`src/rtl/hamming_pkg.sv`:
```
// Shared types and codeword position-mapping helpers for the SECDED codec.
// Functions work on a fixed 64-bit vector; callers pass the real data width.
package hamming_pkg;

    localparam int MAX_CW_W = 64;
    localparam int MAX_P_W  = 6;

    typedef logic [MAX_CW_W-1:0] cw_vec_t;

    typedef enum logic [1:0] {
        ST_CLEAN     = 2'd0,
        ST_CORRECTED = 2'd1,
        ST_UNCORR    = 2'd2
    } codec_status_e;

    function automatic int calc_parity_bits(input int dw);
        int p;
        p = 0;
        for (int k = 1; k <= 7; k++) begin
            if (p == 0 && (1 << k) >= dw + k + 1) begin
                p = k;
            end
        end
        return p;
    endfunction

    function automatic logic is_pow2(input int pos);
        return (pos & (pos - 1)) == 0;
    endfunction

    // Places data LSB-first into non-power-of-two slots, then fills parity.
    function automatic cw_vec_t data_to_cw(input cw_vec_t data, input int dw);
        cw_vec_t cw;
        int      cww;
        int      j;
        logic    p;
        cww = dw + calc_parity_bits(dw) + 1;
        cw  = '0;
        j   = 0;
        for (int pos = 1; pos < MAX_CW_W; pos++) begin
            if (pos < cww && !is_pow2(pos)) begin
                cw[pos] = data[j];
                j++;
            end
        end
        for (int k = 0; k < MAX_P_W; k++) begin
            p = 1'b0;
            for (int pos = 1; pos < MAX_CW_W; pos++) begin
                if (pos < cww && pos[k]) begin
                    p = p ^ cw[pos];
                end
            end
            if ((1 << k) < cww) begin
                cw[1 << k] = p;
            end
        end
        cw[0] = ^cw;
        return cw;
    endfunction

    function automatic cw_vec_t cw_to_data(input cw_vec_t cw, input int dw);
        cw_vec_t data;
        int      cww;
        int      j;
        cww  = dw + calc_parity_bits(dw) + 1;
        data = '0;
        j    = 0;
        for (int pos = 1; pos < MAX_CW_W; pos++) begin
            if (pos < cww && !is_pow2(pos)) begin
                data[j] = cw[pos];
                j++;
            end
        end
        return data;
    endfunction

endpackage

```
`src/rtl/hamming_syndrome.sv`:
```
// Combinational Hamming syndrome (XOR of set-bit indices 1..CW_W-1)
// and overall parity across the full codeword.
module hamming_syndrome #(
    parameter int CW_W = 8,
    parameter int P_W  = $clog2(CW_W)
) (
    input  logic [CW_W-1:0] cw,
    output logic [P_W-1:0]  s,
    output logic            g
);

    always_comb begin
        s = '0;
        for (int i = 1; i < CW_W; i++) begin
            if (cw[i]) begin
                s = s ^ P_W'(i);
            end
        end
        g = ^cw;
    end

endmodule

```
`src/rtl/hamming_secded_codec.sv`:
```
// Two-stage valid/ready SECDED codec: capture/encode, then decode/correct
// with saturating corrected/uncorrectable beat counters.
module hamming_secded_codec
    import hamming_pkg::*;
#(
    parameter  int DATA_W = 8,
    parameter  int CNT_W  = 16,
    localparam int P_W    = calc_parity_bits(DATA_W),
    localparam int CW_W   = DATA_W + P_W + 1
) (
    input  logic              clk,
    input  logic              rst,
    input  logic              mode,
    input  logic              in_valid,
    output logic              in_ready,
    input  logic [DATA_W-1:0] in_data,
    input  logic [CW_W-1:0]   in_cw,
    input  logic [CW_W-1:0]   inj_mask,
    output logic              out_valid,
    input  logic              out_ready,
    output logic [DATA_W-1:0] out_data,
    output logic [CW_W-1:0]   out_cw,
    output logic [1:0]        out_status,
    output logic [P_W-1:0]    out_syndrome,
    input  logic              clr_cnt,
    output logic [CNT_W-1:0]  corr_cnt,
    output logic [CNT_W-1:0]  uncorr_cnt
);

    localparam logic [CNT_W-1:0] CNT_MAX = '1;

    logic              s1_valid;
    logic [CW_W-1:0]   s1_cw;
    logic              s1_adv;
    logic              s2_adv;
    logic              out_fire;

    cw_vec_t           enc_full;
    logic [CW_W-1:0]   enc_cw;
    cw_vec_t           dec_full;
    logic [DATA_W-1:0] dec_data;
    logic [CW_W-1:0]   fixed_cw;
    logic [P_W-1:0]    syn;
    logic              gpar;
    codec_status_e     status;
    logic              unused_fn_bits;

    assign s2_adv   = !out_valid || out_ready;
    assign s1_adv   = !s1_valid || s2_adv;
    assign in_ready = s1_adv;
    assign out_fire = out_valid && out_ready;

    always_comb begin
        enc_full = data_to_cw(cw_vec_t'(in_data), DATA_W);
        enc_cw   = enc_full[CW_W-1:0];
    end

    always_ff @(posedge clk or posedge rst) begin
        if (rst) begin
            s1_valid <= 1'b0;
            s1_cw    <= '0;
        end else if (s1_adv) begin
            s1_valid <= in_valid;
            if (in_valid) begin
                s1_cw <= (mode ? in_cw : enc_cw) ^ inj_mask;
            end
        end
    end

    hamming_syndrome #(
        .CW_W (CW_W),
        .P_W  (P_W)
    ) u_syn (
        .cw (s1_cw),
        .s  (syn),
        .g  (gpar)
    );

    // Odd overall parity means one flipped bit; s names it (0 = parity bit).
    always_comb begin
        fixed_cw = s1_cw;
        status   = ST_CLEAN;
        if (gpar) begin
            if (syn == '0) begin
                status = ST_CORRECTED;
            end else if (int'(syn) < CW_W) begin
                status   = ST_CORRECTED;
                fixed_cw = s1_cw ^ (CW_W'(1) << syn);
            end else begin
                status = ST_UNCORR;
            end
        end else if (syn != '0) begin
            status = ST_UNCORR;
        end
        dec_full = cw_to_data(cw_vec_t'(fixed_cw), DATA_W);
        dec_data = dec_full[DATA_W-1:0];
    end

    assign unused_fn_bits = ^{enc_full, dec_full};

    always_ff @(posedge clk or posedge rst) begin
        if (rst) begin
            out_valid    <= 1'b0;
            out_cw       <= '0;
            out_data     <= '0;
            out_status   <= 2'd0;
            out_syndrome <= '0;
        end else if (s2_adv) begin
            out_valid <= s1_valid;
            if (s1_valid) begin
                out_cw       <= s1_cw;
                out_data     <= dec_data;
                out_status   <= status;
                out_syndrome <= syn;
            end
        end
    end

    always_ff @(posedge clk or posedge rst) begin
        if (rst) begin
            corr_cnt   <= '0;
            uncorr_cnt <= '0;
        end else if (clr_cnt) begin
            corr_cnt   <= '0;
            uncorr_cnt <= '0;
        end else if (out_fire) begin
            if (out_status == ST_CORRECTED && corr_cnt != CNT_MAX) begin
                corr_cnt <= corr_cnt + CNT_W'(1);
            end
            if (out_status == ST_UNCORR && uncorr_cnt != CNT_MAX) begin
                uncorr_cnt <= uncorr_cnt + CNT_W'(1);
            end
        end
    end

endmodule
```
`config.mk`:
```
export PLATFORM = asap7
export DESIGN_NAME = hamming_secded_codec
export DESIGN_NICKNAME = d
export VERILOG_FILES = /design/src/rtl/hamming_pkg.sv /design/src/rtl/hamming_syndrome.sv /design/src/rtl/hamming_secded_codec.sv
export SDC_FILE = /design/constraint.sdc
export NUM_CORES = 1
export LEC_CHECK = 0
export BUFFER_PORTS_ARGS = -buffer_cell BUFx2_ASAP7_75t_R
export CORE_MARGIN = 0.75
export CORE_UTILIZATION = 30
export CORNER = BC
export DETAILED_ROUTE_END_ITERATION = 7
export GPL_ROUTABILITY_DRIVEN = 0
export GPL_TIMING_DRIVEN = 0
export MAX_ROUTING_LAYER = M5
export PLACE_DENSITY = 0.49
export SYNTH_ARGS = -nofsm -noshare
export SYNTH_HDL_FRONTEND = slang
export SYNTH_SLANG_ARGS = --single-unit
```
`constraint.sdc`:
```
# times in ps, capacitances in fF
create_clock -name clk -period 250 [get_ports clk]
set_clock_uncertainty 15 [all_clocks]
set_input_delay 25 -clock clk [delete_from_list [all_inputs] [get_ports clk]]
set_output_delay 25 -clock clk [all_outputs]
set_load 5 [all_outputs]
```
==> results of run 1 <==
final timing paths:
kind	to	depth (start not counted)	slack [ps]
setup / recovery	out_data[1]$_DFFE_PP0P_	7	5
hold / removal	s1_cw[7]$_DFFE_PP0P_	4	2
setup reg to reg	out_data[1]$_DFFE_PP0P_	7	5
hold reg to reg	corr_cnt[15]$_DFFE_PP0P_	1	28
max in group asynchronous	out_cw[3]$_DFFE_PP0P_	7	141
min in group asynchronous	corr_cnt[15]$_DFFE_PP0P_	5	4
critical path: cells and delay by family (launching register included):
family	cells	cell delay, ps
xor gates and xnor gates	4	95
AOI/OAI and AO/OA	1	13
and+or+nand+nor	1	35
DFF	1	55
buffers and inverters	1	18
cell usage after synthesis, types with 13 or more instances:
master	number
DFFASRHQNx1	74
INVx1	68
XNOR2x2	40
AND2x2	33
AO21x1	30
NAND2x1	28
OA21x2	24
XOR2x2	19
NOR2x1	18
OR3x1	15
AND3x1	14
BUFx2	13
OR4x1	13
flip-flops by register name (all words and copies together), names as in the netlist:
| register | cells |
|---|---|
| out_data | 8 |
| out_status | 2 |
| out_cw | 13 |
| s1_valid | 1 |
| corr_cnt | 16 |
| s1_cw | 13 |
| uncorr_cnt | 16 |
| out_syndrome | 4 |
| out_valid | 1 |
logic make-up after synthesis:
family          count (synthesis)  share of synthesized area (%)
simple gates                  146                          20.59
buf+inv                        86                          6.937
compound gates                 75                          11.87
flops                          74                          42.92
xor+xnor                       70                          17.42
fa+ha+maj                       1                         0.2008
other cells                     1                        0.06692
repair_timing:
action                                 4_1_cts  5_1_grt
setup endpoints to repair                   13        7
setup buffers                               12       11
hold buffers                                29        3
cloned                                       0        0
endpoints found under the hold margin       40        3
gates resized for setup                      0        2
pin swaps                                    1        0
cell type report:
class / count / area (um^2)
clock inverters: 2 / 0.1604
flip-flops and latches: 74 / 28.05
well taps: 108 / 3.149
tie cells: 74 / 3.237
inverters: 68 / 2.989
clock buffers: 14 / 1.925
multi-input cells: 292 / 32.73
repair buffers: 156 / 12.20
plain buffers: 18 / 1.677
fillers: 1146 / 128.8
per-layer routing:
metal	GRT usage, %	wire, um	part of all wire (%)	up-vias
M1	-	-	-	1846
M2	14.41	561	41	2527
M3	13.44	689	50	168
M4	2.077	83	6.0	54
M5	1.832	40	2.9	0
M6	-	0	0	0
M7	-	0	0	-
per-stage QoR:
stage | cells | area [um^2] | hold WS (ps) | util, % | TNS (ps)
5_1_grt | 806 | 86.12 | 0.01896 | 40.07 | -0.001721
4_1_cts | 792 | 84.83 | 0.06491 | 39.47 | 0
3_3_place_gp | 733 | 78.92 | 24.03 | 36.72 | -42.75
6_report | 806 | 86.12 | 2.092 | 40.07 | 0
2_1_floorplan | 526 | 68.56 | 5.663 | - | 0
3_5_place_dp | 735 | 79.58 | 24.31 | 37.02 | -48.33
where the power goes:
group          internal (mW)  total, mW  leakage (nW)  switching, mW
combinational          0.526       1.04          37.7          0.509
clock                  0.203      0.363          1.76          0.160
sequential             0.454      0.500          8.17         0.0458
total                   1.18       1.90          47.7          0.715
==> results.toml, run 1 <==
[critical_path]
path_class = "register to register"
start_kind = "register"
path_max_fanout = 10
cp-startpoint = "s1_cw[1]$_DFFE_PP0P_"
end_kind = "register"
cp.required_ps = 269
cp_slowest_cell = "DFFASRHQNx1"
max_stage_delay_ps = 55
path_cells = "XNOR2x2, XNOR2x1, XOR2x1, BUFx6f, OR5x1, XOR2x2, AO21x1"
r2r-start = "s1_cw[1]$_DFFE_PP0P_"
critPathArrivalTime_ps = 264

[global_route]
gr-total-overflow = 0
gr-usage-all-layers_pct = 8.481
grt_max_degree = 33
grt_pass1_wl_um = 2192
grt_pass1_vias = 4438

[logic_synthesis]
ys_seq_area_share_pct = 42.92
ys_seq_elements = 74
yosys_warnings = 1
synth_area_leaders = "DFFASRHQNx1 43%, XNOR2x2 9.8%, XOR2x2 4.7%, INVx1 4.6%, AND2x2 4.4%"
synth-main-ff-cell = "DFFASRHQNx1"
synth_top_area_cell = "DFFASRHQNx1"
syn_area_um2 = 65.36
syn_area_per_cell_um2 = 0.1443
synth_cell_types = 32
synth_top_area_share_pct = 42.92
async_flop_share_pct = 100.0
synthCells = 453

[clocking]
cts_buffer_depth = 2
cts_sinks = 74
htreeDepth = 3
ctsRootBufferMaster = "BUFx4"
cts-buffers-inserted = 9
tritoncts = "built"
clk_latency_ps = 48
cts.clk_slew.worst_paths_ps = 17

[sta]
max_freq_mhz = 4079
finalCriticalPeriod_ps = 245.2
layout_setup_ws_ps = 4.828
relSlewSlack_pct = 83.21
fin_crit_sh_pct = 98.07
worst_pin_slew_ps = 53.73
hold_viol = 0
finalSetupViolations = 0
maxSlewViolCount = 0

[die]
start_util_pct = 30.41
io_pins = 101
core-area_um2 = 214.9
die_area_um2 = 264.4
die_h_um = 16.26
rows = 54
die_x_um = 16.26

[pwr]
p_per_area_nw_per_um2 = 22040
power_mw = 1.898
p_leak_nw = 47.67
ir_drop_mv = 5.828

[worst_hold_path]
min_path_type = "primary input to register"
min_from = "inj_mask[7]"

[final_layout]
final_common_cell = "BUFx2"
n_antenna_cell = 0
drive_gt1_share_pct = 46.56
fin_nets = 733
area_growth_syn_to_layout_pct = 31.76
mostFrequentLayoutCells = "145 x BUFx2, 74 x DFFASRHQNx1, 74 x TIEHIx1"

[routing]
dr_total_vias = 4595
first_pass_iters = 3
detail-route-antenna-nets = 0
viasPerCell = 5.701
wire_per_inst_um = 1.705
drc = 0
drt_iter0_drc = 96
finalWirelength_um = 1374

[placed_design]
io_buffers = 99
pre_cts_ws_ps = -9.147
dp_hpwl_um = 1055

[run_status]
status = "finished clean"

[flow_run]
drv_cap = 0
No activity file was read; power rests on OpenSTA's default activity.
==> run 2, diff against run 1 <==
--- a/config.mk
+++ b/config.mk
@@ -14,6 +14,7 @@
 export GPL_TIMING_DRIVEN = 0
 export MAX_ROUTING_LAYER = M5
 export PLACE_DENSITY = 0.49
+export RECOVER_POWER = 50
 export SYNTH_ARGS = -nofsm -noshare
 export SYNTH_HDL_FRONTEND = slang
 export SYNTH_SLANG_ARGS = --single-unit
==> run 2 against run 1 <==
Sequential power hardly changed. Highest routed layer unchanged. Die area did not move. Sequential share of layout area up 0.19 points.
==> results.toml, run 2 (synthesized netlist as in run 1, its figures left out) <==
[routing]
finalWirelength_um = 1368
drc = 0
wire_per_inst_um = 1.697
dr_total_vias = 4586
viasPerCell = 5.690
first_pass_iters = 3
drt_iter0_drc = 115
detail-route-antenna-nets = 0

[die]
io_pins = 101
start_util_pct = 30.41
die_x_um = 16.26
core-area_um2 = 214.9
rows = 54
die_h_um = 16.26
die_area_um2 = 264.4

[pwr]
p_leak_nw = 47.09
p_per_area_nw_per_um2 = 22120
power_mw = 1.894
ir_drop_mv = 5.811

[sta]
hold_viol = 0
maxSlewViolCount = 0
relSlewSlack_pct = 64.75
max_freq_mhz = 4082
finalSetupViolations = 0
fin_crit_sh_pct = 97.99
finalCriticalPeriod_ps = 245.0
worst_pin_slew_ps = 112.8

[final_layout]
reg.largest.list = "corr_cnt: 16 flops, uncorr_cnt: 16 flops"
final_util_pct = 39.83
area_growth_syn_to_layout_pct = 30.98
final_common_cell = "BUFx2"
fin_nets = 733
n_antenna_cell = 0
drive_gt1_share_pct = 46.42
mostFrequentLayoutCells = "147 x BUFx2, 74 x DFFASRHQNx1, 74 x TIEHIx1"
design_area_um2 = 85.61

[global_route]
grt_pass1_wl_um = 2192
grt_pass1_vias = 4438
gr-usage-all-layers_pct = 8.481
grt_max_degree = 33
gr-total-overflow = 0

[clocking]
cts-buffers-inserted = 9
ctsRootBufferMaster = "BUFx4"
clk_latency_ps = 48
tritoncts = "built"
cts_sinks = 74
htreeDepth = 3
cts.clk_slew.worst_paths_ps = 17
cts_buffer_depth = 2

[critical_path]
critPathArrivalTime_ps = 264
start_kind = "register"
r2r-start = "s1_cw[1]$_DFFE_PP0P_"
cp.required_ps = 269
path_class = "register to register"
end_kind = "register"
path_max_fanout = 10
regToRegSetupSlack_ps = 5
cp-startpoint = "s1_cw[1]$_DFFE_PP0P_"

[placed_design]
dp_hpwl_um = 1055
placed_area_um2 = 79.58
io_buffers = 99

[run_status]
status = "finished clean"

[worst_hold_path]
min_path_type = "primary input to register"
min_from = "inj_mask[7]"

[flow_run]
drv_cap = 0
-- run 2: cell count changes in the layout (fill, tap and decap cells not counted) --
cell / previous run / this run
BUFx2: 145 / 147
BUFx16f: 2 / 0
INVx1: 67 / 68
INVx2: 1 / 0
-- run 2: stage by stage --
stage | hold slack (ps) | TNS, ps | instances | setup WS [ps]
final | 2.201 | 0 | 806 | 5.020
after global routing | 0.01896 | -0.001721 | 806 | -0.001721
after CTS | 0.06491 | 0 | 792 | 2.392
after detailed placement | 24.31 | -48.33 | 735 | -9.147
after global placement | 24.03 | -42.75 | 733 | -10.01
after floorplan | 5.663 | 0 | 526 | 0.2902
-- run 2: worst max-delay path, stage by stage (launching register included) --
cell and delay, ps:
DFFASRHQNx1 55, XNOR2x2 31, XNOR2x1 17, XOR2x1 21
BUFx6f 18, OR5x1 35, XOR2x2 26, AO21x1 13
-- run 2: metal layers --
layer,wire length (um),up-vias,track usage (%)
M6,0,0,-
M2,560,2518,14.41
M4,82,53,2.077
M7,0,-,-
M1,-,1846,-
M3,684,169,13.44
M5,40,0,1.832
-- run 2: path summary, 6_finish.rpt --
| path | depth (start not counted) | end |
|---|---|---|
| worst max register to register | 7 | out_data[1]$_DFFE_PP0P_ |
| worst min-delay path | 4 | s1_cw[7]$_DFFE_PP0P_ |
| worst max-delay path | 7 | out_data[1]$_DFFE_PP0P_ |
| worst min register to register | 1 | corr_cnt[15]$_DFFE_PP0P_ |
| min in group asynchronous | 5 | corr_cnt[15]$_DFFE_PP0P_ |
| max in group asynchronous | 7 | s1_cw[8]$_DFFE_PP0P_ |
-- run 2: cell type report --
type	instances	area, um^2
fillers	1149	129.3
multi-input cells	292	32.73
flip-flops and latches	74	28.05
repair buffers	156	11.71
tie cells	74	3.237
well taps	108	3.149
inverters	68	2.974
clock buffers	14	1.925
plain buffers	18	1.677
clock inverters	2	0.1604
-- run 2: power breakdown --
group | switching [mW] | total (mW) | internal (mW)
Clock | 0.160 | 0.362 | 0.203
Combinational | 0.508 | 1.03 | 0.523
Sequential | 0.0458 | 0.500 | 0.454
Total | 0.714 | 1.89 | 1.18
-- run 2: repair_timing --
item / in CTS / in global routing
setup buffers: 12 / 11
endpoints found under the hold margin: 40 / 3
setup endpoints to repair: 13 / 7
hold buffers: 29 / 3
pin swaps: 1 / 0
gates resized for setup: 0 / 2
cloned: 0 / 0
==> run 3, diff against run 2 <==
--- a/config.mk
+++ b/config.mk
@@ -6,6 +6,7 @@
 export NUM_CORES = 1
 export LEC_CHECK = 0
 export BUFFER_PORTS_ARGS = -buffer_cell BUFx2_ASAP7_75t_R
+export CORE_ASPECT_RATIO = 0.8
 export CORE_MARGIN = 0.75
 export CORE_UTILIZATION = 30
 export CORNER = BC
==> run 3 against run 2 <==
Register-to-register slack about the same. Clock power decreased by 9.4%. Global-route usage increased by 0.38 points. Critical endpoint is now out_data[0]$_DFFE_PP0P_. Critical path depth increased by 1. Core utilization increased by 0.12 points. Worst hold slack got worse by 0.79 ps. Power decreased by 0.20%. Sequential share of layout area increased by 0.13 points. Non-clock buffer count increased by 3. Design area decreased by 0.39%. Flip-flop and latch count unchanged. First-iteration DRC count decreased by 23%.
==> results.toml, run 3 (synthesized netlist as in run 1, its figures left out) <==
[run_status]
status = "finished clean"

[final_layout]
mostFrequentLayoutCells = "144 x BUFx2, 74 x DFFASRHQNx1, 74 x TIEHIx1"
seqCellArea_um2 = 28.05
reg.largest.list = "corr_cnt: 16 flops, uncorr_cnt: 16 flops"
multi_input_area_um2 = 32.73
n_antenna_cell = 0
fillCellCount = 1164
drive_gt1_share_pct = 46.65
final_common_cell = "BUFx2"
stdcell_count = 797
fin_nets = 736
area_growth_syn_to_layout_pct = 30.47

[worst_hold_path]
holdPathEnd = "s1_cw[7]$_DFFE_PP0P_"
min_delay_path_depth = 4
min_path_type = "primary input to register"
min_from = "inj_mask[7]"

[clocking]
htreeDepth = 3
tritoncts = "built"
cts_sinks = 74
cts-buffers-inserted = 9
cts.clk_slew.worst_paths_ps = 18
ctsRootBufferMaster = "BUFx4"
clk_latency_ps = 48
cts_buffer_depth = 2

[sta]
hold_viol = 0
grt_setup_unrepaired = "yes"
finalCriticalPeriod_ps = 244.6
maxSlewViolCount = 0
finalSetupViolations = 0
fin_crit_sh_pct = 97.83
worst_pin_slew_ps = 235.6
finalSetupTns_ps = 0
relSlewSlack_pct = 26.37
max_freq_mhz = 4089

[critical_path]
regToRegSetupSlack_ps = 5
max_stage_delay_ps = 40
r2r_end = "out_data[0]$_DFFE_PP0P_"
cpLargestDelayFamily = "XOR/XNOR gates"
crit_buf_inv = 2
cp_slowest_cell = "DFFASRHQNx1"
path_cells = "BUFx3, XNOR2x1, XNOR2x1, XNOR2x1, BUFx6f, OR5x1, XOR2x2, AO21x1"
r2r-start = "s1_cw[9]$_DFFE_PP0P_"
path_common_cell = "XNOR2x1"
path_class = "register to register"
start_kind = "register"
critPathArrivalTime_ps = 263
cp-startpoint = "s1_cw[9]$_DFFE_PP0P_"
worstRegToRegCells = 8
end_kind = "register"
path_max_fanout = 10
cp.depth = 8
cp.required_ps = 268

[pwr]
ir_drop_mv = 10.28
p_switching_mw = 0.7304
p_per_area_nw_per_um2 = 22160
p_leak_nw = 47.25
power_mw = 1.890
intPower_mw = 1.159
p_clk_share_pct = 17.4
p_sw_share_pct = 38.65
comb_power_share_pct = 56.1
p_seq_share_pct = 26.6

[placed_design]
placedCellCount = 722
io_buffers = 99
dp_hpwl_um = 1080

[global_route]
grt_pass1_vias = 4609
gr-total-overflow = 0
grt_max_degree = 40
gr-usage-all-layers_pct = 8.864
grt_pass1_wl_um = 2281

[routing]
drt_iter0_drc = 89
first_pass_iters = 3
viasPerCell = 6.000
finalWirelength_um = 1464
dr_total_vias = 4782
wire_per_inst_um = 1.837
detail-route-antenna-nets = 0
drc = 0

[die]
rows = 48
core-area_um2 = 213.5
die_h_um = 14.70
io_pins = 101
die_x_um = 18.00
start_util_pct = 30.62
die_area_um2 = 264.7

[flow_run]
drv_cap = 0
## run 3: cell count changes in the layout (fill, tap and decap cells not counted), sizes merged
cell	previous run	this run
INV	70	71
BUF	188	190
## run 3: routing by layer
| layer | global-route usage, % | vias up | wire length, um |
|---|---|---|---|
| M6 | - | 0 | 0 |
| M4 | 2.143 | 75 | 67 |
| M7 | - | - | 0 |
| M1 | - | 1849 | - |
| M2 | 16.45 | 2669 | 660 |
| M5 | 2.071 | 0 | 59 |
| M3 | 12.79 | 189 | 675 |
## run 3: what timing repair did
item | 4_1_cts | 5_1_grt
setup buffers | 11 | 17
pin swaps | 1 | 1
setup endpoints to repair | 13 | 10
hold buffers | 29 | 2
endpoints found under the hold margin | 56 | 2
gates resized for setup | 0 | 1
## run 3: area by class of cell
cell class | instances | area share, %
clock inverters | 3 | 0.2906
inverters | 68 | 3.488
well taps | 96 | 3.283
tie cells | 74 | 3.796
multi-input cells | 292 | 38.38
clock buffers | 13 | 1.898
plain buffers | 18 | 1.898
repair buffers | 159 | 14.07
flip-flops and latches | 74 | 32.89
## run 3: power groups by stage
| stage | clock network (mW) | logic (mW) | registers [mW] |
|---|---|---|---|
| floorplan | 0 | 0.813 | 0.516 |
| finish | 0.328 | 1.06 | 0.502 |
| CTS | 0.336 | 1.01 | 0.504 |
| detailed placement | 0 | 0.974 | 0.525 |
| global route | 0.349 | 1.10 | 0.507 |
| global placement | 0 | 0.967 | 0.527 |
## run 3: worst reg2reg max path: cells and delay by family (launching register included)
| kind | cells | stage delay [ps] |
|---|---|---|
| flops | 1 | 40 |
| xor+xnor | 4 | 87 |
| simple gates | 1 | 35 |
| compound gates | 1 | 13 |
| buf+inv | 2 | 39 |
## run 3: per-stage QoR
step,hold slack (ps),area (um^2),utilization (%),setup WS [ps]
detailed placement,25.59,78.91,36.97,-12.77
floorplan,5.663,68.56,-,0.2902
global route,0.06975,85.28,39.95,-0.6566
CTS,0.1059,83.85,39.28,1.214
finish,1.409,85.28,39.95,5.421
global placement,25.49,78.57,36.81,-9.817
## run 3: worst max-delay path by stage
stage	to
after floorplan	out_data[3]$_DFFE_PP0P_
after global placement	out_data[3]$_DFFE_PP0P_
after detailed placement	out_data[3]$_DFFE_PP0P_
after CTS	out_data[0]$_DFFE_PP0P_
after global routing	out_data[0]$_DFFE_PP0P_
final	out_data[0]$_DFFE_PP0P_
